This design was run with a modified .lib file in place of the original IHP SG13G2 PDK's. Gate delays, capacitances and power were changed (see the excerpt below), so these are not the results of the original IHP SG13G2. The PDK's .lef, .gds and wire RC files are unchanged.

==> src/rtl/reg_file_wr_arb_if.sv <==
// Write-request bundle between the register-file requesters and the write-port arbiter.
// The master side drives requests, the slave side (arbiter) drives the registered write path.
interface reg_file_wr_arb_if #(
    parameter int NUM_REQ = 2,
    parameter int ADDR_W  = 1,
    parameter int DATA_W  = 16
);
    logic [NUM_REQ-1:0]        req_in;
    logic [NUM_REQ-1:0]        lock_in;
    logic [NUM_REQ*ADDR_W-1:0] addr_in;
    logic [NUM_REQ*DATA_W-1:0] data_in;
    logic [NUM_REQ-1:0]        gnt_out;
    logic                      wr_en_out;
    logic [ADDR_W-1:0]         wr_addr_out;
    logic [DATA_W-1:0]         wr_data_out;
    logic                      busy_out;

    modport master (
        output req_in, lock_in, addr_in, data_in,
        input  gnt_out, wr_en_out, wr_addr_out, wr_data_out, busy_out
    );

    modport slave (
        input  req_in, lock_in, addr_in, data_in,
        output gnt_out, wr_en_out, wr_addr_out, wr_data_out, busy_out
    );
endinterface

==> src/rtl/reg_file_wr_arb.sv <==
// Round-robin write-port arbiter with bounded burst lock for a small register file.
// Define REG_FILE_ARB_FIXED_PRIO_EN to replace round-robin with lowest-index-first priority.
module reg_file_wr_arb #(
    parameter int NUM_REQ  = 2,
    parameter int ADDR_W   = 1,
    parameter int DATA_W   = 16,
    parameter int MAX_HOLD = 4
) (
    input  logic             clock,
    input  logic             reset,
    reg_file_wr_arb_if.slave bus
);
    localparam int PTR_W = (NUM_REQ > 1) ? $clog2(NUM_REQ) : 1;
    localparam int CNT_W = $clog2(MAX_HOLD + 1);
    localparam logic [CNT_W:0]   HOLD_LIM = (CNT_W + 1)'(MAX_HOLD);
    localparam logic [PTR_W-1:0] LAST_IDX = PTR_W'(NUM_REQ - 1);

    typedef enum logic {ARB, HOLD} state_t;

    state_t            state, state_nxt;
    logic [PTR_W-1:0]  owner, owner_nxt, win;
    logic [CNT_W-1:0]  cnt, cnt_nxt;
    logic [CNT_W:0]    cnt_inc;
    logic [NUM_REQ-1:0] gnt, gnt_nxt;
    logic              wr_en, wr_en_nxt;
    logic [ADDR_W-1:0] wr_addr, wr_addr_nxt;
    logic [DATA_W-1:0] wr_data, wr_data_nxt;
    logic [ADDR_W-1:0] addr_arr [NUM_REQ];
    logic [DATA_W-1:0] data_arr [NUM_REQ];

    for (genvar g = 0; g < NUM_REQ; g++) begin : g_unpack
        assign addr_arr[g] = bus.addr_in[g*ADDR_W +: ADDR_W];
        assign data_arr[g] = bus.data_in[g*DATA_W +: DATA_W];
    end

    function automatic logic [NUM_REQ-1:0] onehot(input logic [PTR_W-1:0] idx);
        logic [NUM_REQ-1:0] v;
        v      = '0;
        v[idx] = 1'b1;
        return v;
    endfunction

    function automatic logic [PTR_W-1:0] lowest_set(input logic [NUM_REQ-1:0] v);
        logic [PTR_W-1:0] pick;
        pick = '0;
        for (int i = NUM_REQ - 1; i >= 0; i--) begin
            if (v[i[PTR_W-1:0]]) pick = i[PTR_W-1:0];
        end
        return pick;
    endfunction

`ifndef REG_FILE_ARB_FIXED_PRIO_EN
    logic [PTR_W-1:0] ptr, ptr_nxt;

    // Rotate requests so bit k is requester (start+k) mod NUM_REQ, then take the first set bit.
    function automatic logic [PTR_W-1:0] rr_pick(input logic [NUM_REQ-1:0] req,
                                                 input logic [PTR_W-1:0]   start);
        logic [2*NUM_REQ-1:0] dbl;
        logic [NUM_REQ-1:0]   rot;
        logic [PTR_W:0]       sum;
        dbl = {req, req} >> start;
        rot = dbl[NUM_REQ-1:0];
        sum = {1'b0, start} + {1'b0, lowest_set(rot)};
        if (sum >= (PTR_W + 1)'(NUM_REQ)) sum = sum - (PTR_W + 1)'(NUM_REQ);
        return sum[PTR_W-1:0];
    endfunction

    function automatic logic [PTR_W-1:0] wrap_inc(input logic [PTR_W-1:0] idx);
        return (idx == LAST_IDX) ? '0 : idx + PTR_W'(1);
    endfunction

    assign win = rr_pick(bus.req_in, ptr);
`else
    assign win = lowest_set(bus.req_in);
`endif

    always_comb begin
        state_nxt   = state;
        owner_nxt   = owner;
        cnt_nxt     = cnt;
        cnt_inc     = {1'b0, cnt} + (CNT_W + 1)'(1);
        gnt_nxt     = '0;
        wr_en_nxt   = 1'b0;
        wr_addr_nxt = wr_addr;
        wr_data_nxt = wr_data;
`ifndef REG_FILE_ARB_FIXED_PRIO_EN
        ptr_nxt     = ptr;
`endif
        case (state)
            ARB: begin
                if (|bus.req_in) begin
                    gnt_nxt     = onehot(win);
                    wr_en_nxt   = 1'b1;
                    wr_addr_nxt = addr_arr[win];
                    wr_data_nxt = data_arr[win];
                    cnt_nxt     = CNT_W'(1);
`ifndef REG_FILE_ARB_FIXED_PRIO_EN
                    ptr_nxt     = wrap_inc(win);
`endif
                    if (bus.lock_in[win] && MAX_HOLD > 1) begin
                        state_nxt = HOLD;
                        owner_nxt = win;
                    end
                end
            end
            HOLD: begin
                // Other requesters wait; a dropped owner request costs one idle cycle.
                if (bus.req_in[owner]) begin
                    gnt_nxt     = onehot(owner);
                    wr_en_nxt   = 1'b1;
                    wr_addr_nxt = addr_arr[owner];
                    wr_data_nxt = data_arr[owner];
                    cnt_nxt     = cnt_inc[CNT_W-1:0];
                    if (!bus.lock_in[owner] || cnt_inc == HOLD_LIM) state_nxt = ARB;
                end else begin
                    state_nxt = ARB;
                end
            end
        endcase
    end

    always_ff @(posedge clock or posedge reset) begin
        if (reset) begin
            state   <= ARB;
            owner   <= '0;
            cnt     <= '0;
            gnt     <= '0;
            wr_en   <= 1'b0;
            wr_addr <= '0;
            wr_data <= '0;
`ifndef REG_FILE_ARB_FIXED_PRIO_EN
            ptr     <= '0;
`endif
        end else begin
            state   <= state_nxt;
            owner   <= owner_nxt;
            cnt     <= cnt_nxt;
            gnt     <= gnt_nxt;
            wr_en   <= wr_en_nxt;
            wr_addr <= wr_addr_nxt;
            wr_data <= wr_data_nxt;
`ifndef REG_FILE_ARB_FIXED_PRIO_EN
            ptr     <= ptr_nxt;
`endif
        end
    end

    assign bus.gnt_out     = gnt;
    assign bus.wr_en_out   = wr_en;
    assign bus.wr_addr_out = wr_addr;
    assign bus.wr_data_out = wr_data;
    assign bus.busy_out    = (state == HOLD);
endmodule
==> src/flat_wrapper.sv <==
// flat-port wrapper written by rule: the top's interface ports become plain ports
module reg_file_wr_arb_flat 
#(
    parameter int NUM_REQ  = 2,
    parameter int ADDR_W   = 1,
    parameter int DATA_W   = 16,
    parameter int MAX_HOLD = 4
)
  (clock, reset, bus_req_in, bus_lock_in, bus_addr_in, bus_data_in, bus_gnt_out, bus_wr_en_out, bus_wr_addr_out, bus_wr_data_out, bus_busy_out);
  reg_file_wr_arb_if #(.NUM_REQ(NUM_REQ), .ADDR_W(ADDR_W), .DATA_W(DATA_W)) bus_i ();
  input  logic clock;
  input  logic reset;
  input wire logic [$bits(bus_i.req_in)-1:0] bus_req_in;
  input wire logic [$bits(bus_i.lock_in)-1:0] bus_lock_in;
  input wire logic [$bits(bus_i.addr_in)-1:0] bus_addr_in;
  input wire logic [$bits(bus_i.data_in)-1:0] bus_data_in;
  output wire logic [$bits(bus_i.gnt_out)-1:0] bus_gnt_out;
  output wire logic [$bits(bus_i.wr_en_out)-1:0] bus_wr_en_out;
  output wire logic [$bits(bus_i.wr_addr_out)-1:0] bus_wr_addr_out;
  output wire logic [$bits(bus_i.wr_data_out)-1:0] bus_wr_data_out;
  output wire logic [$bits(bus_i.busy_out)-1:0] bus_busy_out;
  assign bus_i.req_in = bus_req_in;
  assign bus_i.lock_in = bus_lock_in;
  assign bus_i.addr_in = bus_addr_in;
  assign bus_i.data_in = bus_data_in;
  assign bus_gnt_out = bus_i.gnt_out;
  assign bus_wr_en_out = bus_i.wr_en_out;
  assign bus_wr_addr_out = bus_i.wr_addr_out;
  assign bus_wr_data_out = bus_i.wr_data_out;
  assign bus_busy_out = bus_i.busy_out;
  reg_file_wr_arb #(.NUM_REQ(NUM_REQ), .ADDR_W(ADDR_W), .DATA_W(DATA_W), .MAX_HOLD(MAX_HOLD)) u_core (.clock(clock), .reset(reset), .bus(bus_i));
endmodule
==> config.mk <==
export PLATFORM = ihp-sg13g2
export DESIGN_NAME = reg_file_wr_arb_flat
export DESIGN_NICKNAME = d
export VERILOG_FILES = /design/src/rtl/reg_file_wr_arb_if.sv /design/src/rtl/reg_file_wr_arb.sv /design/src/flat_wrapper.sv
export SDC_FILE = /design/constraint.sdc
export NUM_CORES = 1
export LEC_CHECK = 0
export ABC_AREA = 0
export BUFFER_PORTS_ARGS = -buffer_cell sg13g2_buf_2
export CAP_MARGIN = 20
export CORE_ASPECT_RATIO = 1.2
export CORE_MARGIN = 25
export CORE_UTILIZATION = 50
export CTS_CLUSTER_DIAMETER = 150
export CTS_CLUSTER_SIZE = 6
export DETAILED_ROUTE_END_ITERATION = 16
export GPL_TIMING_DRIVEN = 0
export LIB_FILES = /design/modified/sg13g2_stdcell_typ_1p20V_25C.lib
export MAX_ROUTING_LAYER = Metal4
export PLACE_DENSITY = 0.82
export SKIP_LAST_GASP = 1
export SLEW_MARGIN = 25
export SYNTH_ARGS = -nofsm -noshare
export SYNTH_HDL_FRONTEND = slang
export SYNTH_SLANG_ARGS = --single-unit
==> constraint.sdc <==
create_clock -name clock -period 3.9 [get_ports clock]
set_clock_uncertainty 0.2 [all_clocks]
set_input_delay 0.195 -clock clock [delete_from_list [all_inputs] [get_ports clock]]
set_output_delay 0.195 -clock clock [all_outputs]
set_load 0.005 [all_outputs]
==> ihp-sg13g2_excerpts/config.mk <==
# Some lines of ihp-sg13g2/config.mk
# A value set with ?= is a default, which the design's own settings replace.
export DONT_USE_CELLS += \
sg13g2_lgcp_1 \
sg13g2_sighold \
sg13g2_slgcp_1 \
sg13g2_dfrbp_2
export CORE_MARGIN ?= 17.5
export PLACE_DENSITY ?= 0.65
export MIN_ROUTING_LAYER    ?= Metal2
export MAX_ROUTING_LAYER    ?= Metal5
==> ihp-sg13g2_excerpts/tech.lef <==
# Some lines of ihp-sg13g2/lef/sg13g2_tech.lef
LAYER Metal1
  TYPE ROUTING ;
  DIRECTION HORIZONTAL ;
  PITCH 0.42 ;
  WIDTH 0.16 ;
END Metal1
LAYER Metal2
  TYPE ROUTING ;
  DIRECTION VERTICAL ;
  PITCH 0.48 ;
  WIDTH 0.20 ;
END Metal2
LAYER Metal3
  TYPE ROUTING ;
  DIRECTION HORIZONTAL ;
  PITCH 0.42 ;
  WIDTH 0.20 ;
END Metal3
LAYER Metal4
  TYPE ROUTING ;
  DIRECTION VERTICAL ;
  PITCH 0.48 ;
  WIDTH 0.20 ;
END Metal4
LAYER Metal5
  TYPE ROUTING ;
  DIRECTION HORIZONTAL ;
  PITCH 0.42 ;
  WIDTH 0.20 ;
END Metal5
# Some lines of ihp-sg13g2/lef/sg13g2_stdcell.lef
SITE CoreSite
  CLASS CORE ;
  SIZE 0.48 BY 3.78 ;
END CoreSite
==> ihp-sg13g2_excerpts/setRC.tcl <==
# Some lines of ihp-sg13g2/setRC.tcl
# Resistance in kohm and capacitance in pF, per um of wire. Final timing uses extracted values instead.
set_layer_rc -layer Metal2 -resistance 2.53519E-03 -capacitance 1.69121E-04
set_layer_rc -layer Metal3 -resistance 1.54329E-03 -capacitance 1.82832E-04
set_layer_rc -layer Metal4 -resistance 6.31424E-04 -capacitance 1.66454E-04
set_layer_rc -layer Metal5 -resistance 6.84051E-04 -capacitance 8.57431E-05
set_wire_rc -signal -resistance 2.07259E-03 -capacitance 1.73072E-04
set_wire_rc -clock -resistance 2.48603E-03 -capacitance 1.44812E-04
==> ihp-sg13g2_excerpts/modified/cells.lib <==
/* modified .lib: these are not the original PDK's values */
/* Excerpt of the modified library that the flow read. It holds, for a selection of cell families,
   the type with the most total area after synthesis (run 1). It also covers part of the worst setup
   path after layout (run 1). Some of that path's arcs have their delay table, with only the index
   points near the path's slews and loads. Where several tables fit an arc's edges, the slowest sets
   its delay; tables that set no delay on this path are left out. The other tables are samples, cut
   to their first index points. Other cells, attributes and tables are omitted. */
/* /design/modified/sg13g2_stdcell_typ_1p20V_25C.lib (modified) */
library (sg13g2_stdcell_typ_1p20V_25C) {
  delay_model : table_lookup;
  capacitive_load_unit (1,pf);
  leakage_power_unit : "1pW";
  time_unit : "1ns";
  voltage_unit : "1V";
  nom_voltage : 1.2;
  power_lut_template (POWER_7x7ds1) {
    variable_1 : input_transition_time;
    variable_2 : total_output_net_capacitance;
  }
  lu_table_template (TIMING_DELAY_7x7ds1) {
    variable_1 : input_net_transition;
    variable_2 : total_output_net_capacitance;
  }
  power_lut_template (passive_POWER_7x1ds1) {
    variable_1 : input_transition_time;
  }
  cell (sg13g2_a21oi_1) {
    area : 9.072;
    cell_leakage_power : 75.5548;
    pin (Y) {
      direction : "output";
      function : "!((A1*A2)+B1)";
      timing () {
        related_pin : "A1";
        timing_sense : negative_unate;
        timing_type : combinational;
        cell_rise (TIMING_DELAY_7x7ds1) {
          index_1 ("0.0186, 0.0966, 0.174");
          index_2 ("0.001, 0.0234");
          values ( \
            "0.0511321, 0.194786", \
            "0.0791861, 0.230167", \
            "0.0945429, 0.259913" \
          );
        }
      }
    }
    pin (A1) {
      direction : "input";
      capacitance : 0.00295364;
    }
    pin (A2) {
      direction : "input";
      capacitance : 0.0029885;
    }
    pin (B1) {
      direction : "input";
      capacitance : 0.00282072;
    }
  }
  cell (sg13g2_and3_1) {
    area : 12.7008;
    cell_leakage_power : 71.8644;
    pin (X) {
      direction : "output";
      function : "(A*B*C)";
      timing () {
        related_pin : "A";
        timing_sense : positive_unate;
        timing_type : combinational;
        cell_rise (TIMING_DELAY_7x7ds1) {
          index_1 ("0.0186, 0.0966, 0.174");
          index_2 ("0.001, 0.0234, 0.039");
          values ( \
            "0.0961934, 0.177094, 0.224134", \
            "0.130219, 0.211665, 0.259014", \
            "0.154988, 0.238077, 0.285449" \
          );
        }
      }
    }
    pin (A) {
      direction : "input";
      capacitance : 0.00210465;
    }
    pin (B) {
      direction : "input";
      capacitance : 0.00208696;
    }
    pin (C) {
      direction : "input";
      capacitance : 0.00209366;
    }
  }
  cell (sg13g2_buf_16) {
    area : 45.36;
    cell_leakage_power : 817.38;
    pin (X) {
      direction : "output";
      function : "A";
    }
    pin (A) {
      direction : "input";
      capacitance : 0.0168794;
    }
  }
  cell (sg13g2_buf_4) {
    area : 14.5152;
    pin (X) {
      direction : "output";
      function : "A";
      timing () {
        related_pin : "A";
        timing_sense : positive_unate;
        timing_type : combinational;
        cell_rise (TIMING_DELAY_7x7ds1) {
          index_1 ("0.0966, 0.174");
          index_2 ("0.001, 0.0936");
          values ( \
            "0.104683, 0.176099", \
            "0.132124, 0.205841" \
          );
        }
      }
    }
    pin (A) {
      direction : "input";
      capacitance : 0.00366513;
    }
  }
  cell (sg13g2_dfrbpq_1) {
    area : 48.9888;
    cell_leakage_power : 301.204;
    pin (Q) {
      direction : "output";
      function : "IQ";
      timing () {
        related_pin : "CLK";
        timing_sense : non_unate;
        timing_type : rising_edge;
        cell_rise (TIMING_DELAY_7x7ds1) {
          index_1 ("0.0186, 0.0966");
          index_2 ("0.001, 0.0234");
          values ( \
            "0.153186, 0.217125", \
            "0.190005, 0.254508" \
          );
        }
      }
    }
    pin (CLK) {
      direction : "input";
      capacitance : 0.0025758;
      internal_power () {
        rise_power (passive_POWER_7x1ds1) {
          index_1 ("0.0186, 0.0966");
          values ( \
            "0.0119305, 0.0115133" \
          );
        }
      }
    }
    pin (D) {
      direction : "input";
      capacitance : 0.00132025;
    }
    pin (RESET_B) {
      direction : "input";
      capacitance : 0.00473059;
    }
    ff (IQ,IQN) {
      clear : "RESET_B'";
      clocked_on : "CLK";
      next_state : "D";
    }
  }
  cell (sg13g2_inv_1) {
    area : 5.4432;
    cell_leakage_power : 38.432;
    pin (Y) {
      direction : "output";
      function : "!(A)";
      timing () {
        related_pin : "A";
        timing_sense : negative_unate;
        timing_type : combinational;
        cell_rise (TIMING_DELAY_7x7ds1) {
          index_1 ("0.0186, 0.0966");
          index_2 ("0.001, 0.0234");
          values ( \
            "0.0178913, 0.0738603", \
            "0.0346551, 0.11082" \
          );
        }
      }
    }
    pin (A) {
      direction : "input";
      capacitance : 0.00335492;
    }
  }
  cell (sg13g2_mux2_1) {
    area : 18.144;
    cell_leakage_power : 229.095;
    pin (X) {
      direction : "output";
      function : "(!S*A0)+(S*A1)";
      timing () {
        related_pin : "S";
        timing_sense : negative_unate;
        timing_type : combinational;
        when : "(A0 * !A1)";
        cell_fall (TIMING_DELAY_7x7ds1) {
          index_1 ("0.174, 0.3294, 0.6408");
          index_2 ("0.001, 0.0234");
          values ( \
            "0.266707, 0.357631", \
            "0.308819, 0.399873", \
            "0.370415, 0.461502" \
          );
        }
      }
      internal_power () {
        related_pin : "S";
        rise_power (POWER_7x7ds1) {
          index_1 ("0.0186, 0.0966");
          index_2 ("0.001, 0.0234, 0.039");
          values ( \
            "0.00934907, 0.00974109, 0.00976942", \
            "0.00925499, 0.00962713, 0.00968728" \
          );
        }
      }
    }
    pin (A0) {
      direction : "input";
      capacitance : 0.00314202;
    }
    pin (A1) {
      direction : "input";
      capacitance : 0.00325961;
    }
    pin (S) {
      direction : "input";
      capacitance : 0.00570685;
    }
  }
  cell (sg13g2_nand2_1) {
    area : 7.2576;
    pin (Y) {
      direction : "output";
      function : "!(A*B)";
      timing () {
        related_pin : "A";
        timing_sense : negative_unate;
        timing_type : combinational;
        cell_fall (TIMING_DELAY_7x7ds1) {
          index_1 ("0.0186, 0.0966");
          index_2 ("0.001, 0.0234");
          values ( \
            "0.0343702, 0.141522", \
            "0.0603416, 0.188783" \
          );
        }
      }
    }
    pin (A) {
      direction : "input";
      capacitance : 0.00317452;
    }
    pin (B) {
      direction : "input";
      capacitance : 0.00327593;
    }
  }
  cell (sg13g2_nand2b_1) {
    area : 9.072;
    cell_leakage_power : 91.3188;
    pin (Y) {
      direction : "output";
      function : "!(!A_N*B)";
      internal_power () {
        related_pin : "B";
        rise_power (POWER_7x7ds1) {
          index_1 ("0.0186, 0.0966, 0.174");
          index_2 ("0.001, 0.0234, 0.039");
          values ( \
            "0.00142596, 0.00153282, 0.00151454", \
            "0.00132498, 0.00144076, 0.00145762", \
            "0.00141599, 0.00139865, 0.00142419" \
          );
        }
      }
    }
    pin (A_N) {
      direction : "input";
      capacitance : 0.0024664;
    }
    pin (B) {
      direction : "input";
      capacitance : 0.00332791;
    }
  }
  cell (sg13g2_nor2_1) {
    area : 7.2576;
    cell_leakage_power : 72.9727;
    pin (Y) {
      direction : "output";
      function : "!(A+B)";
      timing () {
        related_pin : "A";
        timing_sense : negative_unate;
        timing_type : combinational;
        cell_rise (TIMING_DELAY_7x7ds1) {
          index_1 ("0.0186, 0.0966");
          index_2 ("0.001, 0.0234, 0.039");
          values ( \
            "0.0482401, 0.198855, 0.3021", \
            "0.0754522, 0.234646, 0.338239" \
          );
        }
      }
    }
    pin (A) {
      direction : "input";
      capacitance : 0.00270621;
    }
    pin (B) {
      direction : "input";
      capacitance : 0.00259796;
    }
  }
  cell (sg13g2_o21ai_1) {
    area : 9.072;
    cell_leakage_power : 55.7216;
    pin (Y) {
      direction : "output";
      function : "!((A1+A2)*B1)";
      timing () {
        related_pin : "B1";
        timing_sense : negative_unate;
        timing_type : combinational;
        when : "(!A1 * A2)";
        cell_rise (TIMING_DELAY_7x7ds1) {
          index_1 ("0.0186, 0.0966");
          index_2 ("0.001, 0.0234");
          values ( \
            "0.0322399, 0.127751", \
            "0.0614902, 0.181125" \
          );
        }
      }
    }
    pin (A1) {
      direction : "input";
      capacitance : 0.00320297;
    }
    pin (A2) {
      direction : "input";
      capacitance : 0.00317357;
    }
    pin (B1) {
      direction : "input";
      capacitance : 0.00304915;
    }
  }
  cell (sg13g2_or2_1) {
    area : 9.072;
    cell_leakage_power : 87.3202;
    pin (X) {
      direction : "output";
      function : "(A+B)";
      timing () {
        related_pin : "A";
        timing_sense : positive_unate;
        timing_type : combinational;
        cell_rise (TIMING_DELAY_7x7ds1) {
          index_1 ("0.0186, 0.0966, 0.174");
          index_2 ("0.001, 0.0234");
          values ( \
            "0.0529847, 0.115001", \
            "0.0879186, 0.150426", \
            "0.110447, 0.173772" \
          );
        }
      }
    }
    pin (A) {
      direction : "input";
      capacitance : 0.00222187;
    }
    pin (B) {
      direction : "input";
      capacitance : 0.00206741;
    }
  }
}
Results with the modified .lib:
# [Yosys cells after proc, flatten, opt, wreduce, memory -nomap -nowiden]
# Index checks and enable logic that the tools add are counted.
[classes] add_sub_neg=4 n_lt_le_gt_ge=7 n_eq_ne=3 shift=1 muxes=46 n_bitwise=3 reduce_logical=8
[op_table] operator="16-bit 2-to-1 mux" n=8
[op_table] operator="16-bit case mux with 2 select lines" n=1
[op_table] operator="1-bit 2-to-1 mux" n=26
[op_table] operator="2-bit greater-or-equal comparator, second input constant" n=3
[op_table] operator="3-bit 2-to-1 mux" n=2
[op_table] operator="1-bit case mux with 2 select lines" n=3
[op_table] operator="3-bit case mux with 2 select lines" n=1
[op_table] operator="3-bit by 1-bit adder with 4-bit output, second input constant" n=1
[op_table] operator="4-bit by 3-bit equality test with 1-bit output, second input constant" n=1
[op_table] operator="1-bit by 2-bit < comparator with 1-bit output, second input constant" n=2
[op_table] operator="2-bit 2-to-1 mux" n=2
[op_table] operator="1-bit NOT with 2-bit output" n=2
[op_table] operator="2-bit case mux with 2 select lines" n=1
[op_table] operator="2-bit AND reduction" n=2
[op_table] operator="4-bit by 1-bit >> shifter with 2-bit output" n=1
[op_table] operator="3-bit AND reduction" n=1
[op_table] operator="1-bit by 1-bit adder with 2-bit output" n=1
[op_table] operator="1-bit demux with 1-bit select" n=2
[op_table] operator="1-bit greater-or-equal comparator, second input constant" n=2
[op_table] operator="1-bit logical AND" n=2
[op_table] operator="2-bit by 1-bit inequality test with 1-bit output, second input constant" n=1
[op_table] operator="2-bit inequality test, second input constant" n=1
[op_table] operator="2-bit OR reduction" n=1
[op_table] operator="1-bit adder, second input constant" n=1
[op_table] operator="other kinds (4)" n=4
[totals] reg_bits=26 in_bits=40

# [Longest topological paths before layout]
# Gate-level depths: netlist (run 1).
[logic_depth] ltp_word=12 mapped_depth=7 mapped_depth_nobuf=5

# [Worst setup path before layout (run 1)]
# Ideal clock, no wire load.
[synth_timing] path_type="input port to flip-flop" from="input bus_req_in[1]" to="register u_core.wr_addr (netlist: u_core.bus.wr_addr_out)" setup_time_ps=124 arrival_time_ps=1049 required_ps=3576 path_slack_ps=2528 path_stages=7 path_buffers=2 cell_sequence="nor2b_1 a21oi_2 o21ai_1 buf_4 buf_16 mux2_1 mux2_1"
[synth_between] elab_chain_cells=12 elab_cells_between_ends=19
[synth_rtl] element="from (decl)" line_no="flat_wrapper.sv:13" rtl="input wire logic [$bits(bus_i.req_in)-1:0] bus_req_in;"
[synth_rtl] element="4-bit by 1-bit >> shifter with 2-bit output" line_no="reg_file_wr_arb.sv:61" rtl="dbl = {req, req} >> start;"
[synth_rtl] element="1-bit 2-to-1 mux (2 in series)" line_no="reg_file_wr_arb.sv:47" rtl="if (v[i[PTR_W-1:0]]) pick = i[PTR_W-1:0];"
[synth_rtl] element="1-bit by 1-bit adder with 2-bit output" line_no="reg_file_wr_arb.sv:63" rtl="sum = {1'b0, start} + {1'b0, lowest_set(rot)};"
[synth_rtl] element="2-bit greater-or-equal comparator or 1-bit subtractor (tied branches)" line_no="reg_file_wr_arb.sv:64" rtl="if (sum >= (PTR_W + 1)'(NUM_REQ)) sum = sum - (PTR_W + 1)'(NUM_REQ);"
[synth_rtl] element="1-bit 2-to-1 mux" line_no="reg_file_wr_arb.sv:64"
[synth_rtl] element="1-bit NOT with 2-bit output (implied by the code)" line_no="reg_file_wr_arb.sv:94" rtl="wr_addr_nxt = addr_arr[win];"
[synth_rtl] element="1-bit 2-to-1 mux (implied by the code) (3 in series)" line_no="reg_file_wr_arb.sv:94"
[synth_rtl] element="1-bit 2-to-1 mux" line_no="reg_file_wr_arb.sv:91" rtl="if (|bus.req_in) begin"
[synth_rtl] element="1-bit case mux with 2 select lines" line_no="reg_file_wr_arb.sv:89" rtl="case (state)"
[synth_rtl] element="to (signal assigned)" line_no="reg_file_wr_arb.sv:140" rtl="wr_addr <= wr_addr_nxt;"
[synth_rtl] element="to (decl)" line_no="reg_file_wr_arb.sv:26" rtl="logic [ADDR_W-1:0] wr_addr, wr_addr_nxt;"
# Several ways; a longest one is shown, not always the timed one. The select of a mux whose other input is x is not followed.
# A chain may end at the register's enable or synchronous reset.

# [Worst setup path in the final report (run 1)]
[layout_timing] from="register u_core.state (netlist: u_core.bus.busy_out)" to="register u_core.wr_addr (netlist: u_core.bus.wr_addr_out)"
[layout_between] elab_chain_cells=3 elab_cells_between_ends=5
[layout_rtl] element="from (decl)" line_no="reg_file_wr_arb.sv:20" rtl="state_t state, state_nxt;"
[layout_rtl] element="from (signal assigned)" line_no="reg_file_wr_arb.sv:135" rtl="state <= state_nxt;"
[layout_rtl] element="1-bit NOT (no line)"
[layout_rtl] element="2-bit by 1-bit inequality test with 1-bit output (no line)"
[layout_rtl] element="2-bit AND reduction (no line)"
# Several ways; a longest one is shown, not always the timed one.

# [Use of the excerpt's cells after synthesis (run 1)]
[synth_cells_by_type] lib_cell="dfrbpq_1" n=26 area_um2=1273.7
[synth_cells_by_type] lib_cell="mux2_1" n=27 area_um2=489.9
[synth_cells_by_type] lib_cell="nand2b_1" n=8 area_um2=72.6
[synth_cells_by_type] lib_cell="a21oi_1" n=6 area_um2=54.4
[synth_cells_by_type] lib_cell="o21ai_1" n=6 area_um2=54.4
[synth_cells_by_type] lib_cell="buf_16" n=1 area_um2=45.4
[synth_cells_by_type] lib_cell="nor2_1" n=4 area_um2=29.0
[synth_cells_by_type] lib_cell="inv_1" n=5 area_um2=27.2
[synth_cells_by_type] lib_cell="nand2_1" n=3 area_um2=21.8
[synth_cells_by_type] lib_cell="buf_4" n=1 area_um2=14.5
[synth_cells_by_type] lib_cell="and3_1" n=1 area_um2=12.7
[synth_cells_by_type] lib_cell="or2_1" n=1 area_um2=9.1
[synth_cells_by_type] lib_cell="other types (11)" n=23 area_um2=330.2
[synth_cells_by_type] lib_cell="all cells" n=112 area_um2=2434.9

# [Worst setup path after layout (run 1), arc by arc]
# With extracted wires. A load is pins plus wire; the timer also models wire resistance, so a delay can differ from the table's value at that load.
[layout_path_start] path_type="flip-flop to flip-flop" launch_clock_arrival_ns=0.1813
[layout_arcs] lib_cell="dfrbpq_1" pins="CLK to Q" edge_in_out="rise to rise" input_wire_delay_ns=0.0000 in_slew_ns=0.0440 output_load_pF=0.0158 cell_delay_ns=0.2075 t_out_ns=0.3888
[layout_arcs] lib_cell="buf_8" pins="A to X" edge_in_out="rise to rise" input_wire_delay_ns=0.0002 in_slew_ns=0.0710 output_load_pF=0.0308 cell_delay_ns=0.0865 t_out_ns=0.4755
[layout_arcs] lib_cell="nand2_1" pins="A to Y" edge_in_out="rise to fall" input_wire_delay_ns=0.0003 in_slew_ns=0.0281 output_load_pF=0.0108 cell_delay_ns=0.0856 t_out_ns=0.5614
[layout_arcs] lib_cell="o21ai_1" pins="B1 to Y" edge_in_out="fall to rise" input_wire_delay_ns=0.0001 in_slew_ns=0.0908 output_load_pF=0.0045 cell_delay_ns=0.0775 t_out_ns=0.6390
[layout_arcs] lib_cell="buf_4" pins="A to X" edge_in_out="rise to rise" input_wire_delay_ns=0.0000 in_slew_ns=0.1038 output_load_pF=0.0704 cell_delay_ns=0.1596 t_out_ns=0.7987
[layout_arcs] lib_cell="buf_16" pins="A to X" edge_in_out="rise to rise" input_wire_delay_ns=0.0022 in_slew_ns=0.0800 output_load_pF=0.0185 cell_delay_ns=0.0828 t_out_ns=0.8837
[layout_arcs] lib_cell="buf_1" pins="A to X" edge_in_out="rise to rise" input_wire_delay_ns=0.0002 in_slew_ns=0.0200 output_load_pF=0.0630 cell_delay_ns=0.2098 t_out_ns=1.0938
[layout_arcs] lib_cell="mux2_1" pins="S to X" edge_in_out="rise to fall" input_wire_delay_ns=0.0014 in_slew_ns=0.2423 output_load_pF=0.0064 cell_delay_ns=0.3070 t_out_ns=1.4022
[layout_arcs] lib_cell="mux2_1" pins="A1 to X" edge_in_out="fall to fall" input_wire_delay_ns=0.0001 in_slew_ns=0.0594 output_load_pF=0.0038 cell_delay_ns=0.1697 t_out_ns=1.5719
[layout_path_end] arrival_time_ns=1.5719 required_ns=3.7632 path_slack_ns=2.1913

Results with the modified .lib:
==> results of run 1 <==
[cells by family after synthesis]
logic type | share of synthesized area [%]
compound gates | 5.663
buf+inv | 5.589
flops | 52.31
mux | 26.68
simple gates | 9.762
[state kept, by name (all words and copies together), names as in the netlist]
| signal | cells |
|---|---|
| u_core.bus.wr_en_out | 1 |
| u_core.bus.wr_addr_out | 1 |
| u_core.bus.gnt_out | 2 |
| u_core.ptr | 1 |
| u_core.cnt | 3 |
| u_core.bus.busy_out | 1 |
| u_core.bus.wr_data_out | 16 |
| u_core.owner | 1 |
[layout make-up]
class                      count  area [um^2]  share of cell area [%]
multi-input combinational     75         1025                   32.70
clock buffer                   7        90.72                   2.894
timing repair buffer          69        609.6                   19.44
inverter                       5        27.22                  0.8681
buffer                         6        108.9                   3.472
sequential                    26         1274                   40.63
[power groups by stage]
stage	logic (W)	clock network [W]	registers, W
final	0.000342	0.0000933	0.000613
after detailed placement	0.000347	0	0.000617
after CTS	0.000349	0.0000961	0.000613
after global routing	0.000375	0.000106	0.000625
after global placement	0.000335	0	0.000611
after floorplan	0.000231	0	0.000610
[worst max-delay path: cells and delay by family, from the launching register on]
family | cells | cell delay, ns
compound gates | 1 | 0.08
buf+inv | 4 | 0.54
mux | 2 | 0.48
flops | 1 | 0.21
simple gates | 1 | 0.09
[synthesized netlist by cell type (all sizes together)]
master	count
mux2	35
inv	5
buf	6
nor3	1
nand4	2
nor2	4
and2	1
nand3	2
o21ai	6
nand2b	8
nand2	3
nor2b	1
and3	1
dfrbpq	26
nand3b	2
or2	1
a21oi	8
[layout by cell type (no fill, tap or decap), types with 5 or more instances in the layout]
| cell type | count |
|---|---|
| a21oi_1 | 6 |
| buf_1 | 10 |
| buf_2 | 64 |
| buf_4 | 6 |
| dfrbpq_1 | 26 |
| inv_1 | 5 |
| mux2_1 | 27 |
| mux2_2 | 8 |
| nand2b_1 | 8 |
| o21ai_1 | 6 |
[worst max-delay path by stage]
stage | slack [ns] | cells past startpoint | to | start
after floorplan | 2.53 | 7 | u_core.bus.wr_addr_out$_DFFE_PP0P_ | bus_req_in[1]
after global placement | 2.34 | 8 | u_core.bus.wr_data_out[1]$_DFFE_PP0P_ | bus_req_in[1]
after detailed placement | 2.03 | 9 | u_core.bus.wr_data_out[12]$_DFFE_PP0P_ | bus_req_in[1]
after CTS | 2.17 | 8 | u_core.bus.wr_addr_out$_DFFE_PP0P_ | u_core.bus.busy_out$_DFF_PP0_
after global routing | 2.05 | 8 | u_core.bus.wr_data_out[1]$_DFFE_PP0P_ | u_core.bus.busy_out$_DFF_PP0_
final | 2.19 | 8 | u_core.bus.wr_addr_out$_DFFE_PP0P_ | u_core.bus.busy_out$_DFF_PP0_
[metal layers]
metal | global-route usage (%) | vias up | share of wire (%)
Metal3 | 8.076 | 32 | 42
Metal4 | 0.09901 | 0 | 2.5
Metal2 | 13.89 | 490 | 55
Metal5 | - | - | 0
Metal1 | - | 561 | -
[stage by stage]
stage          setup WS, ns  instance area, um^2
2_1_floorplan         2.528                 2435
3_3_place_gp          2.342                 2979
3_5_place_dp          2.026                 3045
4_1_cts               2.169                 3135
5_1_grt               2.052                 3135
6_report              2.191                 3135
==> reports/results.tsv, run 1 <==
metric	value	unit
Post-Syn Area	2435	um^2
die area	14380	um^2
CTS clk-pin slew, worst paths	0.04	ns
Fin. Hold Viols	0	
critical path data arrival time	1.57	ns
dpl cells	181	
Cell Pwr Density	334.3	nW/um^2
Power Total	0.001048	W
MaxCap Viol Count	0	
Hold Buf Count CTS	0	
Worst R2R Start	u_core.bus.busy_out$_DFF_PP0_	
Yosys cell types	23	
Post-CTS Setup Bufs	0	
vias per cell	5.761	
initial antenna violation count	0	
Filler Cell Count	210	
post-CTS resize count	0	
largest net degree at the start of global routing	9	
first-pass GRT wire length	8085	um
Yosys reg bits	26	
Routed Antenna Nets	0	
via count	1083	
Layout Cells excl Fill	188	
Setup CP Type	reg -> reg	
routed length on Metal3	2312	um
R2R cell count	8	
Synth top area share	52.31	%
CP max FO	8	
Final GP Congestion	0.7449	
register area share after synthesis	52.31	%
final setup vio count	0	
Logic pwr share	32.6	%
Fmax achieved	0.5852	GHz
Num CTS Buffers	5	
Synth Warn #	1	
unrepaired setup endpoints after global routing	no	
number of antenna diodes	0	
Hold Crit Start	bus_req_in[1]	
maximum clock insertion buffer count	2	
leakage power total	67.76	nW
Die Y	126.4	um
vias in the first global route	1161	
Peak VDD IR	1.738	mV
FF-to-FF setup slack	2.19	ns
Post-Synthesis Net Count	152	
min-delay worst type	in -> reg	
row count	19	
max_slew headroom	90.34	%
CTS Root Cell	buf_4	
I/O Buffers	60	
worst hold margin	0.005686	ns
first drt pass iteration count	4	
Gate Count Post-Synth	112	
Max Transition Viols Final	0	
crit-path max cell delay	0.31	ns
Core Util, Final	69.43	%
pins over their fanout limit	0	
mean routed wirelength per cell	28.94	um
status	finished, final reports clean	
WP data required	3.76	ns
hold worst-path end	u_core.bus.gnt_out[1]$_DFF_PP0_	
Critical Path Most Common Cell	mux2_1	
# clock sinks	26	
Switching Power	0.0002463	W
Critical Path Start Type	flop	
Initial DRC Count	73	
CTS tree	done	
clock share of power	8.9	%
Seq pwr share	58.5	%
GRT Total Usage	7.419	%
Final Critical Period	1.709	ns
H-tree levels	2	
post-route setup TNS	0	ns
Synth area leaders	dfrbpq_1 (52%), mux2_1 (20%), mux2_2 (6.6%), nand2b_1 (3.0%), a21oi_1 (2.2%)	
Post-Route WL	5441	um
hold path cells	3	
internal cell power	0.0008018	W
CP endpoint kind	flop	
worst r2r dst	u_core.bus.wr_addr_out$_DFFE_PP0P_	
Tcrit/Tclk final	43.81	%
num ports	61	
Skew-Pair Late Insertion Delay	0.18	ns
syn_area_per_cell	21.74	um^2
Switching Fraction	23.50	%
drt drc	0	
Post-layout nets	228	
Synth area leader	dfrbpq_1	
dpl hpwl	4526	um
Initial Util	53.92	%
area grow syn2layout	28.76	%
crit-path cells	buf_8, nand2_1, o21ai_1, buf_4, buf_16, buf_1, mux2_1, mux2_1	
critical path's slowest cell	mux2_1	
core box area	4516	um^2
Die X	113.7	um
share of cells above drive strength 1	43.62	%
DR WL Metal4	135	um
Slew @ Worst Pin	0.2423	ns
Tapcells	0	
total grt overflow	0	
Routed Metal2 length	2993	um
Power figures use the tool's default switching activity.
==> run 2: changes to the inputs <==
- CORE_UTILIZATION: 50 -> 49
- PLACE_DENSITY: 0.82 -> 0.81
- clock period: 3.9 -> 1.7 ns (I/O delays scaled with it)
Results with the modified .lib:
==> run 2 against run 1 <==
Effect of this change:
- sequential share of layout area fell by 0.78 points
- fmax is 7.3% higher
- hold slack better by 0.011 ns
- total power increased by 130%
- die area up 1.2%
- count of clock-buffer cells in the layout is the same
- setup slack got worse by 2.1 ns
- clock power up 130%
- critical endpoint is now u_core.bus.wr_data_out[2]$_DFFE_PP0P_
- flip-flop and latch count did not move
==> reports/results.tsv, run 2 (same netlist as run 1, synthesis figures left out) <==
metric	value	unit	change
status	finished, final reports clean		unchanged
Critical Path Start Type	flop		unchanged
Hold Crit Start	bus_req_in[0]		was bus_req_in[1]
MaxCap Viol Count	0		unchanged
Largest register FFs	16		unchanged
num ports	61		unchanged
Final Critical Period	1.592	ns	was 1.709 ns
Initial DRC Count	61		was 73
Critical Path Most Common Cell	mux2_1		unchanged
CP max FO	8		unchanged
R2R cell count	8		unchanged
first drt pass iteration count	4		unchanged
drt drc	0		unchanged
# clock sinks	26		unchanged
Slew @ Worst Pin	0.1938	ns	was 0.2423 ns
Setup Slack @ Placement	-0.05131	ns	was 2.026 ns
Die Y	127.2	um	was 126.4 um
GRT Total Usage	7.441	%	was 7.419%
Layout Cells excl Fill	191		was 188
Fmax achieved	0.6280	GHz	was 0.5852 GHz
Post-Layout Inst Area	3197	um^2	was 3135 um^2
Fin. Hold Viols	0		unchanged
final setup vio count	0		unchanged
total grt overflow	0		unchanged
Storage cell area	1274	um^2	unchanged
Skew-Pair Late Insertion Delay	0.18	ns	about the same
Power Total	0.002421	W	was 0.001048 W
Num CTS Buffers	5		unchanged
dpl cells	180		was 181
FF-to-FF setup slack	0.11	ns	was 2.19 ns
crit-path max cell delay	0.27	ns	was 0.31 ns
critical path data arrival time	1.46	ns	was 1.57 ns
most frequent cells in the layout	buf_2 (66), mux2_1 (27), dfrbpq_1 (26), mux2_2 (8), nand2b_1 (8)		was buf_2 (64), mux2_1 (27), dfrbpq_1 (26), buf_1 (10)
pins over their fanout limit	0		unchanged
row count	20		was 19
critical path's slowest cell	mux2_1		unchanged
min-delay worst type	in -> reg		unchanged
Tapcells	0		unchanged
Max Transition Viols Final	0		unchanged
multi-input logic area	1025	um^2	unchanged
initial antenna violation count	0		unchanged
Peak VDD IR	5.929	mV	was 1.738 mV
core box area	4826	um^2	was 4516 um^2
CTS tree	done		unchanged
Post-Route WL	5587	um	was 5441 um
leakage power total	78.13	nW	was 67.76 nW
unrepaired setup endpoints after global routing	no		unchanged
DR WL Metal4	77	um	was 135 um
I/O Buffers	60		unchanged
Routed Metal2 length	3441	um	was 2993 um
crit-path cells	buf_8, nand2_1, o21ai_1, buf_4, buf_16, buf_2, mux2_1, mux2_1		was buf_8, nand2_1, o21ai_1, buf_4, buf_16, buf_1, mux2_1, mux2_1
first-pass GRT wire length	8143	um	was 8085 um
vias in the first global route	1125		was 1161
dpl hpwl	4617	um	was 4526 um
maximum clock insertion buffer count	2		unchanged
Setup CP Type	reg -> reg		unchanged
Area after DPL	3037	um^2	was 3045 um^2
max_slew headroom	92.27	%	was 90.34%
Post-layout nets	231		was 228
CP endpoint kind	flop		unchanged
Initial Util	50.45	%	was 53.92%
commonest non-fill, non-tap cell in the layout	buf_2		unchanged
Routed Antenna Nets	0		unchanged
share of cells above drive strength 1	43.98	%	was 43.62%
worst r2r dst	u_core.bus.wr_data_out[2]$_DFFE_PP0P_		was u_core.bus.wr_addr_out$_DFFE_PP0P_
PnR worst setup slack	0.1077	ns	was 2.191 ns
Filler Cell Count	231		was 210
mean routed wirelength per cell	29.25	um	was 28.94 um
H-tree levels	2		unchanged
hold worst-path end	u_core.ptr$_DFFE_PP0P_		was u_core.bus.gnt_out[1]$_DFF_PP0_
Worst R2R Start	u_core.bus.busy_out$_DFF_PP0_		unchanged
via count	1088		was 1083
hold path cells	3		unchanged
Final GP Congestion	0.6507		was 0.7449
largest net degree at the start of global routing	9		unchanged
worst hold margin	0.01684	ns	was 0.005686 ns
vias per cell	5.696		was 5.761
die area	14550	um^2	was 14380 um^2
number of antenna diodes	0		unchanged
CTS clk-pin slew, worst paths	0.04	ns	about the same
Cell Pwr Density	757.1	nW/um^2	was 334.3 nW/um^2
area grow syn2layout	31.30	%	was 28.76%
Tcrit/Tclk final	93.66	%	was 43.81%
routed length on Metal3	2069	um	was 2312 um
CTS Root Cell	buf_4		unchanged
WP data required	1.56	ns	was 3.76 ns
Die X	114.4	um	was 113.7 um
## run 2: cell types whose count changed in the layout (fill, tap and decap cells not counted), sizes merged
cell         change
dlygate4sd3      +4
buf              -1
## run 2: timing repair
| action | 4_1_cts | 5_1_grt |
|---|---|---|
| hold buffers | 4 | 0 |
| endpoints found under the hold margin | 3 | 0 |
| gates cloned | 0 | 0 |
| setup endpoints to repair | 2 | 1 |
| resized for setup | 1 | 1 |
| pin swaps | 0 | 0 |
| setup buffers | 0 | 0 |
## run 2: worst max path at each step
stage	startpoint	end	depth (start not counted)
after CTS	u_core.owner$_DFFE_PP0P_	u_core.bus.wr_data_out[9]$_DFFE_PP0P_	6
after global placement	bus_req_in[1]	u_core.bus.wr_data_out[2]$_DFFE_PP0P_	8
after floorplan	u_core.bus.busy_out$_DFF_PP0_	u_core.bus.wr_addr_out$_DFFE_PP0P_	7
final	u_core.bus.busy_out$_DFF_PP0_	u_core.bus.wr_data_out[2]$_DFFE_PP0P_	8
after detailed placement	bus_req_in[1]	u_core.bus.wr_data_out[2]$_DFFE_PP0P_	9
after global routing	u_core.bus.busy_out$_DFF_PP0_	u_core.bus.wr_data_out[1]$_DFFE_PP0P_	8
## run 2: layout make-up
cell class	instances	share of cell area, %
sequential	26	39.84
inverter	5	0.8513
buffer	6	3.405
clock buffer	7	2.838
multi-input combinational	75	32.07
timing repair buffer	72	21.00
## run 2: through the flow
stage / util [%] / setup TNS, ns
6_report: 66.24 / 0
5_1_grt: 66.24 / 0
4_1_cts: 66.20 / 0
3_5_place_dp: 62.93 / -0.2881
3_3_place_gp: 61.73 / 0
2_1_floorplan: - / 0
## run 2: worst max-delay path: cells and delay by family (launching register included)
| kind | cells | cell delay [ns] |
|---|---|---|
| simple gates | 1 | 0.08 |
| buf+inv | 4 | 0.48 |
| flops | 1 | 0.21 |
| compound gates | 1 | 0.08 |
| mux | 2 | 0.44 |
## run 2: routing by layer
| metal | track usage, % | vias up | part of all wire, % |
|---|---|---|---|
| Metal5 | - | - | 0 |
| Metal4 | 0.1635 | 0 | 1.4 |
| Metal3 | 6.653 | 18 | 37 |
| Metal2 | 15.73 | 500 | 62 |
| Metal1 | - | 570 | - |
## run 2: power by group
group          switching [W]  internal, W
registers           0.000109      0.00129
logic               0.000331     0.000472
clock network       0.000130    0.0000852
total               0.000570      0.00185
